--- config.mk ---
export PLATFORM = asap7
export DESIGN_NAME = prio_arbiter
export DESIGN_NICKNAME = d
export VERILOG_FILES = /design/src/rtl/prio_arbiter.sv
export SDC_FILE = /design/constraint.sdc
export NUM_CORES = 1
export LEC_CHECK = 0
export BUFFER_PORTS_ARGS = -buffer_cell BUFx4_ASAP7_75t_R
export CORE_ASPECT_RATIO = 1.1
export CORE_MARGIN = 1.2
export CORE_UTILIZATION = 30
export CORNER = BC
export DETAILED_ROUTE_END_ITERATION = 12
export PLACE_DENSITY = 0.58
export SLEW_MARGIN = 20
export SYNTH_ARGS = -nofsm -noshare
export SYNTH_HDL_FRONTEND = slang
export SYNTH_SLANG_ARGS = --single-unit
--- constraint.sdc ---
# times in ps, capacitances in fF
create_clock -name clk -period 200 [get_ports clk]
set_input_delay 40 -clock clk [delete_from_list [all_inputs] [get_ports clk]]
set_output_delay 40 -clock clk [all_outputs]
set_load 2 [all_outputs]
--- src/rtl/prio_arbiter.sv ---
// rtl/prio_arbiter.sv - registered N-input priority / round-robin arbiter with hold timer
module prio_arbiter #(
  parameter int N        = 8,
  parameter int W        = $clog2(N),
  parameter int MODE     = 0,
  parameter int MAX_HOLD = 0
) (
  input  logic         clk,
  input  logic         rst_n,
  input  logic [N-1:0] req,
  input  logic         done,
  output logic         grant_valid,
  output logic [W-1:0] grant_idx,
  output logic [N-1:0] grant_onehot,
  output logic         any_req,
  output logic         preempt
);

  typedef enum logic {
    IDLE  = 1'b0,
    GRANT = 1'b1
  } state_t;

  localparam logic [15:0]  HOLD_LAST = (MAX_HOLD == 0) ? 16'd0 : 16'(MAX_HOLD - 1);
  localparam logic [W-1:0] LAST_IDX  = W'(N - 1);
  localparam logic [N-1:0] ONE       = N'(1);

  state_t       state_q, state_d;
  logic [W-1:0] rr_ptr_q, rr_ptr_d;
  logic [15:0]  hold_q, hold_d;
  logic         grant_valid_q, grant_valid_d;
  logic [W-1:0] grant_idx_q, grant_idx_d;
  logic [N-1:0] grant_onehot_q, grant_onehot_d;
  logic         any_req_q, any_req_d;
  logic         preempt_q, preempt_d;

  logic         win_found;
  logic [W-1:0] win_idx;
  logic [N-1:0] rot;
  logic [W:0]   sum;
  logic         owner_req;
  logic         timer_hit;

  // Winner selection: highest set bit, or first set bit at/after rr_ptr with wrap
  always_comb begin
    win_found = 1'b0;
    win_idx   = '0;
    sum       = '0;
    rot       = N'({req, req} >> rr_ptr_q);
    if (MODE == 0) begin
      for (int k = 0; k < N; k++) begin
        if (req[k]) begin
          win_found = 1'b1;
          win_idx   = W'(k);
        end
      end
    end else begin
      // Descending scan so the last hit is the closest to rr_ptr
      for (int k = N - 1; k >= 0; k--) begin
        if (rot[k]) begin
          win_found = 1'b1;
          sum       = {1'b0, rr_ptr_q} + (W+1)'(k);
          if (sum >= (W+1)'(N)) begin
            sum = sum - (W+1)'(N);
          end
          win_idx = sum[W-1:0];
        end
      end
    end
  end

  // Release conditions while a grant is held
  always_comb begin
    owner_req = |(grant_onehot_q & req);
    timer_hit = (MAX_HOLD != 0) && (hold_q == HOLD_LAST);
  end

  // Next-state and registered-output computation
  always_comb begin
    state_d        = state_q;
    rr_ptr_d       = rr_ptr_q;
    hold_d         = hold_q;
    grant_valid_d  = grant_valid_q;
    grant_idx_d    = grant_idx_q;
    grant_onehot_d = grant_onehot_q;
    any_req_d      = |req;
    preempt_d      = 1'b0;
    case (state_q)
      IDLE: begin
        if (win_found) begin
          state_d        = GRANT;
          grant_valid_d  = 1'b1;
          grant_idx_d    = win_idx;
          grant_onehot_d = ONE << win_idx;
          hold_d         = '0;
        end
      end
      GRANT: begin
        if (done || !owner_req || timer_hit) begin
          state_d        = IDLE;
          grant_valid_d  = 1'b0;
          grant_idx_d    = '0;
          grant_onehot_d = '0;
          hold_d         = '0;
          preempt_d      = timer_hit;
          if (MODE == 1) begin
            rr_ptr_d = (grant_idx_q == LAST_IDX) ? '0 : grant_idx_q + W'(1);
          end
        end else begin
          hold_d = (hold_q == 16'hFFFF) ? hold_q : hold_q + 16'd1;
        end
      end
      default: state_d = IDLE;
    endcase
  end

  // State and output registers, cleared asynchronously
  always_ff @(posedge clk or negedge rst_n) begin
    if (!rst_n) begin
      state_q        <= IDLE;
      rr_ptr_q       <= '0;
      hold_q         <= '0;
      grant_valid_q  <= 1'b0;
      grant_idx_q    <= '0;
      grant_onehot_q <= '0;
      any_req_q      <= 1'b0;
      preempt_q      <= 1'b0;
    end else begin
      state_q        <= state_d;
      rr_ptr_q       <= rr_ptr_d;
      hold_q         <= hold_d;
      grant_valid_q  <= grant_valid_d;
      grant_idx_q    <= grant_idx_d;
      grant_onehot_q <= grant_onehot_d;
      any_req_q      <= any_req_d;
      preempt_q      <= preempt_d;
    end
  end

  assign grant_valid  = grant_valid_q;
  assign grant_idx    = grant_idx_q;
  assign grant_onehot = grant_onehot_q;
  assign any_req      = any_req_q;
  assign preempt      = preempt_q;

endmodule

# Word-level counts from Yosys, hierarchy flattened
# Cells that the tools add are included.
[word_totals] regBits=14 latch_bits=0 ram_bits=0 romBits=0 in_bits=11 out_inout_bits=14 wordCells=42 n_memories=0
[classes] addsub=0 multipliers=0 div_mod_pow=0 order_cmp=0 n_eq_ne=2 shift=1 mux=27 bitwise=2 n_reduce_logical=5
[ops] operator="3-bit two-way mux" n=8
[ops] operator="8-bit two-way mux" n=2
[ops] operator="8-bit case mux with 2 select lines" n=1
[ops] operator="8-bit OR reduction" n=2
[ops] operator="1-bit two-way mux" n=13
[ops] operator="8-bit AND" n=1
[ops] operator="1-bit by 3-bit << shifter with 8-bit output (first input constant)" n=1
[ops] operator="3-bit case mux with 2 select lines" n=1
[ops] operator="1-bit case mux with 2 select lines" n=2
[ops] operator="2-bit by 1-bit inequality test with 1-bit output (second input constant)" n=1
[ops] operator="2-bit inequality test (second input constant)" n=1
[ops] operator="2-bit AND reduction" n=1
[ops] operator="1-bit logical NOT" n=1
[ops] operator="1-bit logical OR" n=1
[ops] operator="1-bit NOT" n=1

# Longest topological paths before layout
# Gate-level depths: netlist (run 1).
[depth] word_depth=10 mapped_depth=6 mapped_depth_nobuf=5

# Worst setup path before layout (run 1)
# Ideal clock, no wire load.
[synth_timing] path_type="input-to-reg" start="input port req[6]" end="register grant_idx_q[0] (netlist: grant_idx[0])" setup_ps=14.8 t_arrival_ps=171.1 required_ps=185.2 setup_slack_ps=14.0 stages=6 n_path_buf=1 path_cell_list="OR4x1 -> OR4x1 -> BUFx6f -> NAND2x2 -> OR2x2 -> OA222x2"
[synth_between] elab_chain_cells=6 elab_cells_between_ends=13 cone_classes="eq/ne (2); mux (6); bitwise (1); reduce/logical (4)"
[synth_lines] element="from (decl)" line_no="10" rtl="input logic [N-1:0] req,"
[synth_lines] element="8-bit AND" line_no="74" rtl="owner_req = |(grant_onehot_q & req);"
[synth_lines] element="8-bit OR reduction" line_no="74"
[synth_lines] element="1-bit logical NOT" line_no="99" rtl="if (done || !owner_req || timer_hit) begin"
[synth_lines] element="1-bit logical OR" line_no="99"
[synth_lines] element="2-bit by 1-bit inequality test with 1-bit output (no source line)"
[synth_lines] element="2-bit AND reduction (no source line)"
[synth_lines] element="to (signal assigned)" line_no="133" rtl="grant_idx_q <= grant_idx_d;"
[synth_lines] element="to (decl)" line_no="32" rtl="logic [W-1:0] grant_idx_q, grant_idx_d;"
# Parallel ways exist; a longest one is shown, timed or not. The select of a mux whose other input is x is not followed.
# A chain may end at the register's enable or synchronous reset.

# Final worst setup path (run 1)
[layout_timing] start="register grant_onehot_q[0] (netlist: grant_onehot[0])" end="register grant_onehot_q[7] (netlist: grant_onehot[7])"
[layout_between] elab_chain_cells=6
[layout_lines] element="from (decl)" line_no="33" rtl="logic [N-1:0] grant_onehot_q, grant_onehot_d;"
[layout_lines] element="from (signal assigned)" line_no="134" rtl="grant_onehot_q <= grant_onehot_d;"
[layout_lines] element="8-bit AND" line_no="74"
[layout_lines] element="8-bit OR reduction" line_no="74"
[layout_lines] element="1-bit logical NOT" line_no="99"
[layout_lines] element="1-bit logical OR" line_no="99"
[layout_lines] element="2-bit by 1-bit inequality test with 1-bit output (no source line)"
[layout_lines] element="2-bit AND reduction (no source line)"
# No other way between the ends.

==> metrics.md, run 1 <==
| Metric | Value |
|---|---|
| Core region area | 39.19 um^2 |
| Drt total wl | approximately 300 um |
| Register area share after synthesis | 0.4328 |
| Max Slew Vio Count | 0 |
| Synth warnings | 1 |
| Launch point of the worst reg-to-reg path | grant_onehot[0]$_DFFE_PN0P_ |
| Port buffer count | 23 |
| Nets | between 150 and 200 |
| Ports | 25 |
| Period utilization | 0.8873 |
| R2R cell count | 5 |
| FMAX | 5635 MHz |
| Combinational share of power | 0.505 |
| GRT overflow | 0 |
| Average cell area after synthesis | between 0.1 and 0.15 um^2 |
| Most frequent cells in the layout | 23 x BUFx4, 19 x INVx1, 14 x DFFASRHQNx1, 14 x TIEHIx1, 11 x AO21x1 |
| Die H | 9.105 um |
| Dpl ws | -1.252 ps |
| Slew headroom | 0.7626 |
| Via count | 1068 |
| Synth top area share | 0.4328 |
| MaxCap Viol Count | 0 |
| Setup ws final | 22.55 ps |
| Top cells by area, synth | DFFASRHQNx1 43%, AO21x1 7.8%, INVx1 6.8% |
| Die Area | 77.35 um^2 |
| Worst skew pair latency | 32 ps |
| Post-cts sizing count | 0 |
| Worst min path class | input pin to asynchronous set/reset pin |
| RR Endpoint | grant_onehot[7]$_DFFE_PN0P_ |
| Cell area after synthesis | 12.26 um^2 |
| Slew at the pin with the worst max-slew slack | 75.96 ps |
| Final hold vios | 0 |
| Vias in the first global route | between 1000 and 1500 |
| CTS tree | built |
| First-pass GRT wire length | 489 um |
| Final setup vio count | 0 |
| Clk pwr share | 0.173 |
| Register-to-Register Setup Slack | 23 ps |
| WL/cell | about 1.6 um |
| Largest net degree at the start of global routing | 15 |
| Cell row count | 24 |
| Worst setup SP type | flip-flop |
| Post-route ant nets | 0 |
| Die W | 8.495 um |
| Drc violations | 0 |
| CTS Hold Buffers Added | 0 |
| Final core utilization | 0.4457 |
| Tot Pwr | roughly 0.46 mW |
| Crit path kind | flip-flop to flip-flop |
| Post-route minimum period | 177.5 ps |
| Commonest non-fill, non-tap cell in the layout | BUFx4 |
| Sw Pwr | between 0.15 and 0.2 mW |
| Cells after synthesis | 93 |
| Root buffer cell | BUFx2 |
| CTS Sinks | 14 |
| GP Congestion | between 0.4 and 0.5 |
| Clock buffer depth | 2 |
| Yosys cell types | 27 |
| CP Data Required Time | 228 ps |
| Switch share | 0.3649 |
| Multi-input gate area | 5.745 um^2 |
| Vias/cell | between 5 and 6 |
| Initial Util | 0.3129 |
| Leak pwr | a little under 9 nW |
| WHS | 7.438 ps |
| Drt pass-1 iters | 2 |
| H-tree Lvls | 1 |
| Cell taking the most area after synthesis | DFFASRHQNx1 |
| Status | finished clean |
| CTS clk-pin slew, worst paths | 21 ps |
| Flop pwr share | 0.322 |
| Dpl hpwl | 246.1 um |
| DR iter-0 viols | 21 |
| Peak supply drop | 3.657 mV |
| Crit path max fanout | 5 |
| Arr. time, crit path | 205 ps |
| RSZ-0062 raised after global routing | false |
| Number of synthesized register bits | 14 |
| Area growth, synth to finish | 42.45% |
| Diode count | 0 |
| Fraction of layout cells with a size suffix above 1 | 0.3741 |
| Fillers | 222 |
| Post-CTS Setup Inserts | 0 |
| Register area | around 5.3 um^2 |
| CTS buffer count | 3 |
| Int Pwr | 0.2920 mW |
| Setup crit end kind | flip-flop |
| Clock Skews | 2.551 ps |
| Gr usage total | 0.05184 |
| Power Dens Cells | 26320 nW/um^2 |
[sequential cells by signal (all words and copies together), names as in the netlist]
name / cells
grant_idx: 3
grant_valid: 1
any_req: 1
grant_onehot: 8
state_q: 1
[stage by stage]
step / cell area, um^2 / cells / setup TNS, ps
2_1_floorplan: 12.83 / 106 / 0
3_5_place_dp: 17.07 / 183 / -1.252
6_report: 17.47 / 187 / 0
4_1_cts: 17.47 / 187 / 0
5_1_grt: 17.47 / 187 / 0
3_3_place_gp: 17.07 / 183 / 0
[cell usage after synthesis, drive strengths merged]
master	number
INV	19
DFFASRHQN	14
AO21	11
NOR2	5
AND2	4
AND3	4
AO22	4
OA211	4
AO32	3
BUF	3
OA21	3
OR2	3
OR4	3
AND4	2
NAND2	2
AND5	1
AOI211	1
OA222	1
OAI21	1
OAI22	1
OR3	1
OR5	1
TIEHI	1
TIELO	1
[cell families after synthesis]
family	after synthesis	synth area share
buffers and inverters	22	0.09156
AO/OA/AOI/OAI	29	0.2628
flip-flops	14	0.4328
other	2	0.007134
AND/OR/NAND/NOR	26	0.2057
[power by group through the flow]
stage,Clock [mW],Combinational [mW],Sequential [mW]
global placement,0,0.231,0.151
global route,0.0832,0.244,0.150
floorplan,0,0.157,0.142
detailed placement,0,0.233,0.151
CTS,0.0805,0.234,0.148
finish,0.0797,0.232,0.148
[how the worst max path moves through the flow]
stage | start | endpoint | cells past startpoint
after global placement | req[6] | grant_idx[0]$_DFFE_PN0P_ | 6
final | grant_onehot[0]$_DFFE_PN0P_ | grant_onehot[7]$_DFFE_PN0P_ | 5
after floorplan | req[6] | grant_idx[0]$_DFFE_PN0P_ | 6
after detailed placement | req[6] | grant_idx[0]$_DFFE_PN0P_ | 6
after CTS | grant_onehot[0]$_DFFE_PN0P_ | grant_onehot[7]$_DFFE_PN0P_ | 5
after global routing | grant_onehot[0]$_DFFE_PN0P_ | grant_onehot[7]$_DFFE_PN0P_ | 5
[critical path: stages, from the launching register on]
cell	delay, ps
DFFASRHQNx1	49
INVx1	10
AO22x1	21
OR4x1	36
AO21x1	26
OA211x2	30
[routing by layer]
| metal | global-route usage | wire (um) | up-vias | part of all wire |
|---|---|---|---|---|
| M6 | 0 | 0 | 0 | 0 |
| M3 | 0.1031 | 148 | 65 | 0.49 |
| M7 | 0 | 0 | - | 0 |
| M2 | 0.1109 | 112 | 592 | 0.37 |
| M5 | 0.01954 | 11 | 0 | 0.036 |
| M1 | - | - | 400 | - |
| M4 | 0.01870 | 32 | 11 | 0.11 |
[area by class of cell]
class                      count  share of cell area
multi-input combinational     55              0.3289
tap                           48             0.08013
timing repair buffer          32              0.1795
tie                           15             0.03756
clock buffer                   4             0.02254
inverter                      19             0.04758
sequential                    14              0.3038
Power figures use the tool's default switching activity.
==> run 2: changes to the inputs <==
CORE_MARGIN = not set   (was 1.2)
CTS_CLUSTER_DIAMETER = 10   (was not set)
==> metrics.md, run 2 (synthesis gave the netlist of run 1 again) <==
| Metric | Value |
|---|---|
| Finished Cell Area | ~17 um^2 |
| Diode count | 0 |
| Setup crit end kind | flip-flop |
| Most frequent cells in the layout | 23 x BUFx4, 19 x INVx1, 14 x DFFASRHQNx1, 14 x TIEHIx1, 11 x AO21x1 |
| H-tree Lvls | 1 |
| Arr. time, crit path | 204 ps |
| Core region area | 39.19 um^2 |
| RSZ-0062 raised after global routing | false |
| Initial Util | 0.3129 |
| Register area | between 5 and 6 um^2 |
| Slew at the pin with the worst max-slew slack | 76.37 ps |
| Nets | 151 |
| Post-route ant nets | 0 |
| Largest net degree at the start of global routing | 15 |
| Fraction of layout cells with a size suffix above 1 | 0.3741 |
| DRT M2 WL | 109 um |
| WHS | 7.918 ps |
| Final setup vio count | 0 |
| Vias in the first global route | 998 |
| Worst setup SP type | flip-flop |
| Die W | 8.095 um |
| Max Slew Vio Count | 0 |
| Drt total wl | 291 um |
| Post-CTS Setup Inserts | 0 |
| Drc violations | 0 |
| Power Dens Cells | ~26000 nW/um^2 |
| Dpl hpwl | 237.5 um |
| Period utilization | 0.8811 |
| Vias/cell | 5.567 |
| FMAX | 5675 MHz |
| Post-cts sizing count | 0 |
| First-pass GRT wire length | 465 um |
| Die Area | 70.47 um^2 |
| GRT overflow | 0 |
| Via count | 1041 |
| Area growth, synth to finish | 42.45% |
| Post-route minimum period | approximately 180 ps |
| Commonest non-fill, non-tap cell in the layout | BUFx4 |
| Max reg flops | 8 |
| Delay-heaviest family, CP | compound AO/OA/AOI/OAI gates |
| MaxCap Viol Count | 0 |
| Clock Skews | 2.079 ps |
| DR iter-0 viols | 44 |
| Crit path kind | flip-flop to flip-flop |
| CP Cell Sequence | INVx1 -> AO22x1 -> OR4x1 -> AO21x1 -> OA211x2 |
| CTS buffer count | 3 |
| Status | finished clean |
| Worst skew pair latency | between 30 and 40 ps |
| Slew headroom | 0.7613 |
| Multi-input gate area | about 5.7 um^2 |
| CTS clk-pin slew, worst paths | approximately 19 ps |
| M3 Routed Length | between 100 and 150 um |
| Leak pwr | 8.805 nW |
| Final core utilization | 0.4457 |
| Port buffer count | 23 |
| Setup ws final | 23.78 ps |
| Critical path's slowest cell | DFFASRHQNx1 |
| GP Congestion | 0.4793 |
| Final hold vios | 0 |
| Worst min path class | input pin to asynchronous set/reset pin |
| CP Data Required Time | between 200 and 250 ps |
| Root buffer cell | BUFx2 |
| Worst Path Buf+Inv | 1 |
| Cell row count | 24 |
| Crit path max fanout | 5 |
| Drt pass-1 iters | 2 |
| CTS tree | built |
| Peak supply drop | 2.956 mV |
| Worst path max stage delay | 49 ps |
| Fillers | 214 |
| Dpl cell area | 17.07 um^2 |
| M4 wire length | 27 um |
| Gr usage total | 0.05270 |
| Ports | 25 |
| WL/cell | 1.556 um |
| CTS Hold Buffers Added | 0 |
| Clock buffer depth | 2 |
| CTS Sinks | 14 |
| Die H | a little under 9 um |
| Dpl ws | -1.447 ps |
==> run 2: cell counts in the layout (fill, tap and decap cells not counted) <==
No cell type changed its count.
==> run 2: worst paths after layout <==
kind,from,to,slack [ps],cells after the start
worst max-delay path,grant_onehot[0]$_DFFE_PN0P_,grant_onehot[7]$_DFFE_PN0P_,24,5
min in group clk,req[3],grant_onehot[3]$_DFFE_PN0P_,44,3
worst min register to register,grant_valid$_DFFE_PN0P_,grant_valid$_DFFE_PN0P_,49,2
max in group asynchronous,rst_n,grant_onehot[4]$_DFFE_PN0P_,180,1
worst min-delay path,rst_n,grant_valid$_DFFE_PN0P_,8,1
worst max register to register,grant_onehot[0]$_DFFE_PN0P_,grant_onehot[7]$_DFFE_PN0P_,24,5
==> run 2: cell type report <==
type | instances | area share
tap | 48 | 0.08013
sequential | 14 | 0.3038
tie | 15 | 0.03756
clock buffer | 4 | 0.02254
inverter | 19 | 0.04758
multi-input combinational | 55 | 0.3289
timing repair buffer | 32 | 0.1795
==> run 2: worst register-to-register path: stages (launching register included) <==
cell and delay (ps):
DFFASRHQNx1 49, INVx1 10, AO22x1 21, OR4x1 37, AO21x1 26, OA211x2 30
==> run 2: per-stage QoR <==
| stage | TNS, ps | total power [mW] | instances |
|---|---|---|---|
| global route | 0 | 0.4735 | 187 |
| detailed placement | -1.447 | 0.3831 | 183 |
| finish | 0 | 0.4570 | 187 |
| global placement | 0 | 0.3814 | 183 |
| floorplan | 0 | 0.2987 | 106 |
| CTS | 0 | 0.4609 | 187 |
==> run 2: per-layer routing <==
metal,vias up,share of wire,global-route usage
M4,14,0.093,0.01632
M5,0,0.045,0.02497
M2,553,0.37,0.1127
M6,0,0,0
M1,400,-,-
M3,74,0.49,0.1031
M7,-,0,0
==> run 2: power by group <==
part | total, mW | internal (mW) | switching (mW)
clock | 0.0778 | 0.0426 | 0.0351
combinational | 0.231 | 0.125 | 0.106
sequential | 0.148 | 0.125 | 0.0233
==> run 3: changes to the inputs <==
PLACE_DENSITY = not set   (was 0.58)
SETUP_SLACK_MARGIN = 20.0   (was not set)
==> metrics.md, run 3 (synthesis gave the netlist of run 1 again) <==
| Metric | Value |
|---|---|
| Arr. time, crit path | 202 ps |
| CTS buffer count | 3 |
| Status | finished clean |
| Slew headroom | 0.7656 |
| Initial Util | 0.3129 |
| DR iter-0 viols | 47 |
| RSZ-0062 raised after global routing | false |
| Max Slew Vio Count | 0 |
| M3 Routed Length | 151 um |
| Drt total wl | 301 um |
| WL/cell | approximately 1.6 um |
| Post-route minimum period | roughly 170 ps |
| Setup TNS | 0 ps |
| Vias/cell | 5.628 |
| CTS Hold Buffers Added | 0 |
| Commonest non-fill, non-tap cell in the layout | BUFx4 |
| Tot Pwr | 0.4586 mW |
| Die Area | about 70 um^2 |
| Vias in the first global route | 1058 |
| Drc violations | 0 |
| Via count | 1058 |
| Post-route ant nets | 0 |
| Cell row count | 24 |
| Area growth, synth to finish | 43.16% |
| Max reg flops | 8 |
| GRT overflow | 0 |
| Period utilization | 0.8709 |
| M4 wire length | ~26 um |
| Post-cts sizing count | 0 |
| Clock buffer depth | 2 |
| Dpl hpwl | 247.1 um |
| Ports | 25 |
| Worst skew pair latency | roughly 31 ps |
| Diode count | 0 |
| FMAX | 5741 MHz |
| First-pass GRT wire length | 490 um |
| Leak pwr | around 9 nW |
| Clock Skews | 2.095 ps |
| Final core utilization | 0.4479 |
| Gr usage total | 0.05545 |
| Setup crit end kind | flip-flop |
| CTS clk-pin slew, worst paths | around 20 ps |
| CTS tree | built |
| Worst min path class | input pin to asynchronous set/reset pin |
| Drt pass-1 iters | 2 |
| Fraction of layout cells with a size suffix above 1 | 0.3786 |
| Power Dens Cells | 26120 nW/um^2 |
| Nets | around 150 |
| DRT M2 WL | approximately 110 um |
| CP Data Required Time | 228 ps |
| Fillers | 216 |
| Most frequent cells in the layout | 23 x BUFx4, 19 x INVx1, 14 x DFFASRHQNx1, 14 x TIEHIx1, 11 x AO21x1 |
| Final setup vio count | 0 |
| Final hold vios | 0 |
| Slew at the pin with the worst max-slew slack | 75.00 ps |
| CTS Sinks | 14 |
| Worst setup SP type | flip-flop |
| H-tree Lvls | 1 |
| Crit path max fanout | 5 |
| GP Congestion | 0.4903 |
| Peak supply drop | approximately 4 mV |
| Core region area | 39.19 um^2 |
| Root buffer cell | BUFx2 |
| Die H | a little under 9 um |
| Largest net degree at the start of global routing | 15 |
| Port buffer count | 23 |
| MaxCap Viol Count | 0 |
| Post-CTS Setup Inserts | 0 |
| Crit path kind | flip-flop to flip-flop |
| Die W | roughly 8 um |
[run 3: cell count changes in the layout (fill, tap and decap cells not counted)]
cell	previous run	this run
BUFx3	9	10
[run 3: worst max-delay path, stage by stage (launching register included)]
cell and delay, ps:
DFFASRHQNx1 47, INVx1 13, AO22x1 22, OR4x1 33, AO21x1 26, OA211x2 29
[run 3: worst paths after layout]
check,end,from,cells past startpoint,slack [ps]
min reg2reg,grant_valid$_DFFE_PN0P_,grant_valid$_DFFE_PN0P_,2,50
min,grant_valid$_DFFE_PN0P_,rst_n,1,8
max in group asynchronous,grant_onehot[5]$_DFFE_PN0P_,rst_n,1,180
max reg2reg,grant_onehot[2]$_DFFE_PN0P_,grant_onehot[6]$_DFFE_PN0P_,5,26
max,grant_onehot[2]$_DFFE_PN0P_,grant_onehot[6]$_DFFE_PN0P_,5,26
min in group clk,grant_onehot[3]$_DFFE_PN0P_,req[3],3,45
[run 3: area by class of cell]
cell class | count | area (um^2) | share of cell area
clock buffer | 4 | 0.3937 | 0.02243
multi-input combinational | 55 | 5.745 | 0.3272
inverter | 19 | 0.8311 | 0.04734
tie | 15 | 0.6561 | 0.03738
sequential | 14 | 5.307 | 0.3023
tap | 48 | 1.400 | 0.07973
timing repair buffer | 33 | 3.222 | 0.1836
[run 3: metrics by stage]
stage	instances	worst slack [ps]	hold slack, ps	instance area (um^2)
floorplan	106	15.75	23.10	12.83
global placement	183	7.456	49.14	17.07
detailed placement	183	3.947	49.43	17.07
CTS	187	23.75	7.648	17.47
global route	188	22.88	6.220	17.55
finish	188	25.82	8.131	17.55
[run 3: report_power, final]
group,internal (mW),leakage (nW),switching [mW],total (mW)
clock network,0.0426,0.283,0.0356,0.0782
logic,0.125,7.14,0.108,0.233
registers,0.125,1.53,0.0225,0.147
total,0.292,8.96,0.167,0.459
[run 3: layer usage]
layer,share of wire,track usage
M7,0,0
M6,0,0
M5,0.040,0.02192
M4,0.086,0.01632
M3,0.50,0.1161
M2,0.37,0.1141
